===== src/rtl/enc_mac_arbiter_pkg.sv =====
// Shared definitions for the two-requester encoder MAC arbiter: FSM encoding,
// requester ids and the default fixed-point fraction width.
package enc_mac_arbiter_pkg;

  typedef enum logic [1:0] {
    StIdle = 2'd0,
    StMac  = 2'd1,
    StDone = 2'd2
  } state_e;

  localparam logic ReqId0 = 1'b0;
  localparam logic ReqId1 = 1'b1;

  localparam int unsigned DefaultFrac = 8;

endpackage


===== src/rtl/enc_mac_lane.sv =====
// One MAC lane: signed fixed-point multiply (truncating) plus wrapping accumulate,
// with a bias preload at grant time.
module enc_mac_lane
  import enc_mac_arbiter_pkg::*;
#(
  parameter int unsigned Bitsize = 16,
  parameter int unsigned Frac    = DefaultFrac
) (
  input  logic               clk_i,
  input  logic               rst_ni,
  input  logic               load_i,
  input  logic               en_i,
  input  logic [Bitsize-1:0] bias_i,
  input  logic [Bitsize-1:0] a_i,
  input  logic [Bitsize-1:0] b_i,
  output logic [Bitsize-1:0] acc_o
);

  // Full-width signed product, arithmetic shift by Frac, keep the low word.
  function automatic logic [Bitsize-1:0] fixed_point_multiply(input logic [Bitsize-1:0] a,
                                                              input logic [Bitsize-1:0] b);
    logic signed [2*Bitsize-1:0] a_ext;
    logic signed [2*Bitsize-1:0] b_ext;
    logic signed [2*Bitsize-1:0] prod;
    logic signed [2*Bitsize-1:0] shifted;
    a_ext   = $signed({{Bitsize{a[Bitsize-1]}}, a});
    b_ext   = $signed({{Bitsize{b[Bitsize-1]}}, b});
    prod    = a_ext * b_ext;
    shifted = prod >>> Frac;
    return shifted[Bitsize-1:0];
  endfunction

  function automatic logic [Bitsize-1:0] fixed_point_add(input logic [Bitsize-1:0] a,
                                                         input logic [Bitsize-1:0] b);
    return a + b;
  endfunction

  logic [Bitsize-1:0] acc_q;
  logic [Bitsize-1:0] acc_d;

  always_comb begin
    acc_d = acc_q;
    if (load_i) begin
      acc_d = bias_i;
    end else if (en_i) begin
      acc_d = fixed_point_add(acc_q, fixed_point_multiply(a_i, b_i));
    end
  end

  always_ff @(posedge clk_i or negedge rst_ni) begin
    if (!rst_ni) begin
      acc_q <= '0;
    end else begin
      acc_q <= acc_d;
    end
  end

  assign acc_o = acc_q;

endmodule


===== src/rtl/enc_mac_arbiter.sv =====
// Round-robin sharing of an NOut-lane MAC array between two requesters; each grant
// computes y = W*x + b over NIn cycles and publishes a registered result.
module enc_mac_arbiter
  import enc_mac_arbiter_pkg::*;
#(
  parameter int unsigned Bitsize = 16,
  parameter int unsigned NIn     = 6,
  parameter int unsigned NOut    = 2,
  parameter int unsigned Frac    = DefaultFrac
) (
  input  logic                         clk_i,
  input  logic                         rst_ni,
  input  logic                         req0_i,
  input  logic [Bitsize*NIn-1:0]       x0_i,
  input  logic [Bitsize*NOut*NIn-1:0]  w0_i,
  input  logic [Bitsize*NOut-1:0]      b0_i,
  input  logic                         req1_i,
  input  logic [Bitsize*NIn-1:0]       x1_i,
  input  logic [Bitsize*NOut*NIn-1:0]  w1_i,
  input  logic [Bitsize*NOut-1:0]      b1_i,
  output logic                         gnt0_o,
  output logic                         gnt1_o,
  output logic                         done0_o,
  output logic                         done1_o,
  output logic [Bitsize*NOut-1:0]      y_o,
  output logic                         y_owner_o,
  output logic                         busy_o
);

  localparam int unsigned KW = 4;
  localparam logic [KW-1:0] KLast = KW'(NIn - 1);

  state_e                    state_q;
  logic [KW-1:0]             k_q;
  logic                      id_q;
  logic                      last_q;
  logic                      gnt0_q, gnt1_q;
  logic                      done0_q, done1_q;
  logic [Bitsize*NOut-1:0]   y_q;
  logic                      y_owner_q;

  logic                      elig0, elig1;
  logic                      grant_valid;
  logic                      grant_id;
  logic [Bitsize*NIn-1:0]    x_sel;
  logic [Bitsize*NOut*NIn-1:0] w_sel;
  logic [Bitsize*NOut-1:0]   b_sel;
  logic [Bitsize-1:0]        x_k;
  logic [Bitsize*NOut-1:0]   acc_flat;
  logic                      lane_en;

  // A requester whose done pulse is still high is masked so the other side gets a turn.
  always_comb begin
    elig0       = req0_i & ~done0_q;
    elig1       = req1_i & ~done1_q;
    grant_valid = (state_q == StIdle) & (elig0 | elig1);
    grant_id    = (elig0 & elig1) ? ~last_q : elig1;
  end

  // Operands are taken live from the owner's ports; the requester holds them while granted.
  always_comb begin
    x_sel = (id_q == ReqId1) ? x1_i : x0_i;
    w_sel = (id_q == ReqId1) ? w1_i : w0_i;
    b_sel = (grant_id == ReqId1) ? b1_i : b0_i;
    x_k   = x_sel[Bitsize*k_q +: Bitsize];
  end

  assign lane_en = (state_q == StMac);

  for (genvar i = 0; i < NOut; i++) begin : g_lane
    logic [Bitsize-1:0] w_ki;
    assign w_ki = w_sel[Bitsize*NOut*k_q + Bitsize*i +: Bitsize];

    enc_mac_lane #(
      .Bitsize(Bitsize),
      .Frac   (Frac)
    ) u_lane (
      .clk_i (clk_i),
      .rst_ni(rst_ni),
      .load_i(grant_valid),
      .en_i  (lane_en),
      .bias_i(b_sel[Bitsize*i +: Bitsize]),
      .a_i   (x_k),
      .b_i   (w_ki),
      .acc_o (acc_flat[Bitsize*i +: Bitsize])
    );
  end

  always_ff @(posedge clk_i or negedge rst_ni) begin
    if (!rst_ni) begin
      state_q   <= StIdle;
      k_q       <= '0;
      id_q      <= ReqId0;
      last_q    <= ReqId1;
      gnt0_q    <= 1'b0;
      gnt1_q    <= 1'b0;
      done0_q   <= 1'b0;
      done1_q   <= 1'b0;
      y_q       <= '0;
      y_owner_q <= 1'b0;
    end else begin
      done0_q <= 1'b0;
      done1_q <= 1'b0;
      unique case (state_q)
        StIdle: begin
          if (grant_valid) begin
            state_q <= StMac;
            k_q     <= '0;
            id_q    <= grant_id;
            last_q  <= grant_id;
            gnt0_q  <= (grant_id == ReqId0);
            gnt1_q  <= (grant_id == ReqId1);
          end
        end
        StMac: begin
          k_q <= k_q + 1'b1;
          if (k_q == KLast) begin
            state_q <= StDone;
          end
        end
        StDone: begin
          y_q       <= acc_flat;
          y_owner_q <= id_q;
          done0_q   <= (id_q == ReqId0);
          done1_q   <= (id_q == ReqId1);
          gnt0_q    <= 1'b0;
          gnt1_q    <= 1'b0;
          state_q   <= StIdle;
        end
        default: state_q <= StIdle;
      endcase
    end
  end

  assign gnt0_o    = gnt0_q;
  assign gnt1_o    = gnt1_q;
  assign done0_o   = done0_q;
  assign done1_o   = done1_q;
  assign y_o       = y_q;
  assign y_owner_o = y_owner_q;
  assign busy_o    = (state_q != StIdle);

endmodule


===== config.mk =====
export PLATFORM = ihp-sg13g2
export DESIGN_NAME = enc_mac_arbiter
export DESIGN_NICKNAME = d
export VERILOG_FILES = /design/src/rtl/enc_mac_arbiter_pkg.sv /design/src/rtl/enc_mac_lane.sv /design/src/rtl/enc_mac_arbiter.sv
export SDC_FILE = /design/constraint.sdc
export NUM_CORES = 2
export LEC_CHECK = 0
export BUFFER_PORTS_ARGS = -buffer_cell sg13g2_buf_2
export CAP_MARGIN = 20
export CORE_MARGIN = 25
export CORE_UTILIZATION = 45
export CTS_CLUSTER_SIZE = 8
export DETAILED_ROUTE_END_ITERATION = 16
export GPL_ROUTABILITY_DRIVEN = 0
export PLACE_DENSITY = 0.72
export SKIP_LAST_GASP = 1
export SYNTH_ARGS = -nofsm -noshare
export SYNTH_HDL_FRONTEND = slang
export SYNTH_SLANG_ARGS = --single-unit

===== constraint.sdc =====
create_clock -name clk_i -period 7.7 [get_ports clk_i]
set_input_delay 1.54 -clock clk_i [delete_from_list [all_inputs] [get_ports clk_i]]
set_output_delay 1.54 -clock clk_i [all_outputs]
set_load 0.01 [all_outputs]

==> key figures <==
Final layout
  – Footprint of the multi-input gates: 0.0450 mm^2
  – Number of antenna diodes: 0
  – Layout Utilization: 0.495
  – Final Net Count: 5829
  – Most frequent cells in the layout: 699 x buf_2, 607 x xnor2_1, 569 x nand2_1
  – Fill cells: 7345
  – Layout area overhead: 8.34%
  – Layout cell share with drive strength beyond 1: 0.148
  – Commonest non-fill, non-tap cell in the layout: buf_2
  – Design area: 0.0591 mm^2
  – Storage cell area: 0.00377 mm^2

Clock network
  – Post-cts resize count: 0
  – Clock Path Buffers: 3
  – H-tree depth: 4
  – CTS buffer count: 25
  – Root Driver: buf_16
  – Hold_buf cts: 0
  – Setup Fix Bufs, Post-CTS: 0
  – Clk Latency, worst-skew pair: 0.23 ns
  – Worst-path clk slew: 0.02 ns
  – CTS tree: done
  – # clock sinks: 77

GRT
  – First-pass GRT wire length: 253000 um
  – GRT Util Overall: 0.139
  – Initial antenna violation count: 0
  – Largest net degree at the start of global routing: 9
  – Overflow after GRT: 0
  – Vias in the first global route: 33400

Synthesis
  – Top_reg_cell synth: dfrbpq_1
  – Yosys Warn Count: 1
  – Mapped Avg Cell Area: 11.8 um^2
  – Mapped Area: 0.0546 mm^2
  – Cells after synthesis: 4634
  – Seq/Total Area, Yosys: 0.0691
  – FF+latch count, synth: 77
  – Post-synth cell types: 41
  – Mapped Nets: 5278

Hold path
  – Hold Crit Class: flop to flop
  – Hold Crit Start: y_o[9]$_DFFE_PN0P_

Floorplanning
  – IO Pins: 682
  – Die Ht: 398 um
  – Row cnt: 91
  – Die ar.: 0.159 mm^2
  – Core area: 0.120 mm^2
  – Initial Util: 0.456
  – Die span in x: 398 um
  – Taps Inserted: 0

Timing
  – Final Hold Fails: 0
  – Clk_skew: 0.00370 ns
  – Tightest Pin Transition: 0.733 ns
  – Final setup TNS: 0 ns
  – Fin crit share: 0.938
  – Fin worst setup slack: 0.474 ns
  – Min Tclk post-route: 7.23 ns
  – F_max: 0.138 GHz
  – Final Setup Violations: 0
  – RSZ-0062 raised after global routing: false
  – Pins over their fanout limit: 0
  – Worst slew margin: 0.708
  – Pins Over Slew Limit: 0

Setup path
  – RR Startpoint: k_q[0]$_DFFE_PN0P_
  – CP startpoint kind: input port
  – Slowest CP cell: xnor2_1
  – Critical path origin: x1_i[17]
  – Worst EP arrival: 7.33 ns
  – CP most frequent cell: xnor2_1
  – Worst Path Max Fanout: 7
  – Worst EP required: 7.80 ns
  – Max incr delay on CP: 0.36 ns
  – Critical Path End Type: flop
  – Setup Crit Path Kind: input port to flop

Detailed routing
  – 1st-pass router iterations: 5
  – Final ANT Viol Nets: 0
  – Detailed Route WL: 178000 um
  – Wirelength per Cell: 34.4 um
  – Initial DRC Count: 3203
  – Vias per cell: 6.81
  – # DRC: 0
  – Via count: 35300

Placement
  – Dpl hpwl: 156000 um
  – IO buf count: 681
  – Placed cell area: 0.0580 mm^2
  – Dpl ws: 0.320 ns

Outcome
  – Status: completed

Run
  – Max Cap Viol: 0
==> path summary, 6_finish.rpt <==
| kind | end | slack, ns | cells past startpoint |
|---|---|---|---|
| min in group asynchronous | y_o[27]$_DFFE_PN0P_ | 1.51 | 1 |
| max in group asynchronous | k_q[3]$_DFFE_PN0P_ | 4.75 | 7 |
| hold / removal | y_o[9]$_DFFE_PN0P_ | 0.28 | 2 |
| hold reg to reg | y_o[9]$_DFFE_PN0P_ | 0.28 | 2 |
| setup / recovery | g_lane[0].u_lane.acc_o[14]$_DFFE_PN0P_ | 0.47 | 36 |
| setup reg to reg | g_lane[0].u_lane.acc_o[14]$_DFFE_PN0P_ | 0.78 | 39 |
==> final cells by class <==
class,instances,share of cell area
inverter,108,0.0101
sequential,77,0.0638
timing repair buffer,1014,0.146
clock inverter,3,0.000276
multi-input combinational,3959,0.761
clock buffer,25,0.0192
==> kinds of logic after synthesis <==
| logic type | share of synthesized area |
|---|---|
| AOI/OAI and AO/OA | 0.198 |
| DFF | 0.0691 |
| muxes | 0.136 |
| buffers and inverters | 0.107 |
| xor gates and xnor gates | 0.219 |
| and+or+nand+nor | 0.271 |
==> layer usage <==
layer   track usage  routed length, um
Metal5      0.00158               1290
Metal3        0.221              77700
Metal4       0.0210              18600
Metal2        0.323              80800
==> synth_stat cells, types with 44 or more instances <==
master	n	area (um^2)
a21o_1	105	1330
a21oi_1	346	3140
a221oi_1	62	900
a22oi_1	191	2070
and2_1	125	1130
buf_1	256	1860
buf_2	117	1060
buf_4	66	958
buf_8	44	1040
dfrbpq_1	77	3770
inv_1	105	572
mux2_1	169	3070
mux4_1	114	4340
nand2_1	569	4130
nand2b_1	98	889
nand3_1	85	771
nor2_1	530	3850
nor2b_1	73	662
nor3_1	69	626
o21ai_1	346	3140
or2_1	77	699
xnor2_1	607	8810
xor2_1	217	3150
==> registers in the layout, summed over array words and instances, names as in the netlist <==
signal	count
last_q	1
k_q	4
y_o	32
done1_o	1
gnt1_o	1
y_owner_o	1
state_q	2
id_q	1
done0_o	1
gnt0_o	1
g_lane.u_lane.acc_o	32
==> worst max-delay path, delay by kind of cell <==
kind	cells	cell delay (ns)
AO/OA/AOI/OAI	7	0.96
multiplexers	2	0.35
buffers and inverters	2	0.25
XOR/XNOR	11	2.05
AND/OR/NAND/NOR	14	2.18
==> stage by stage <==
step,hold slack (ns),instances
after floorplan,0.271,4634
after global placement,0.272,5158
after detailed placement,0.277,5158
after CTS,0.283,5186
after global routing,0.300,5186
final,0.281,5186
Power is not shown: default switching activity piles up to over one toggle a cycle in this logic, so the estimate is an artifact.
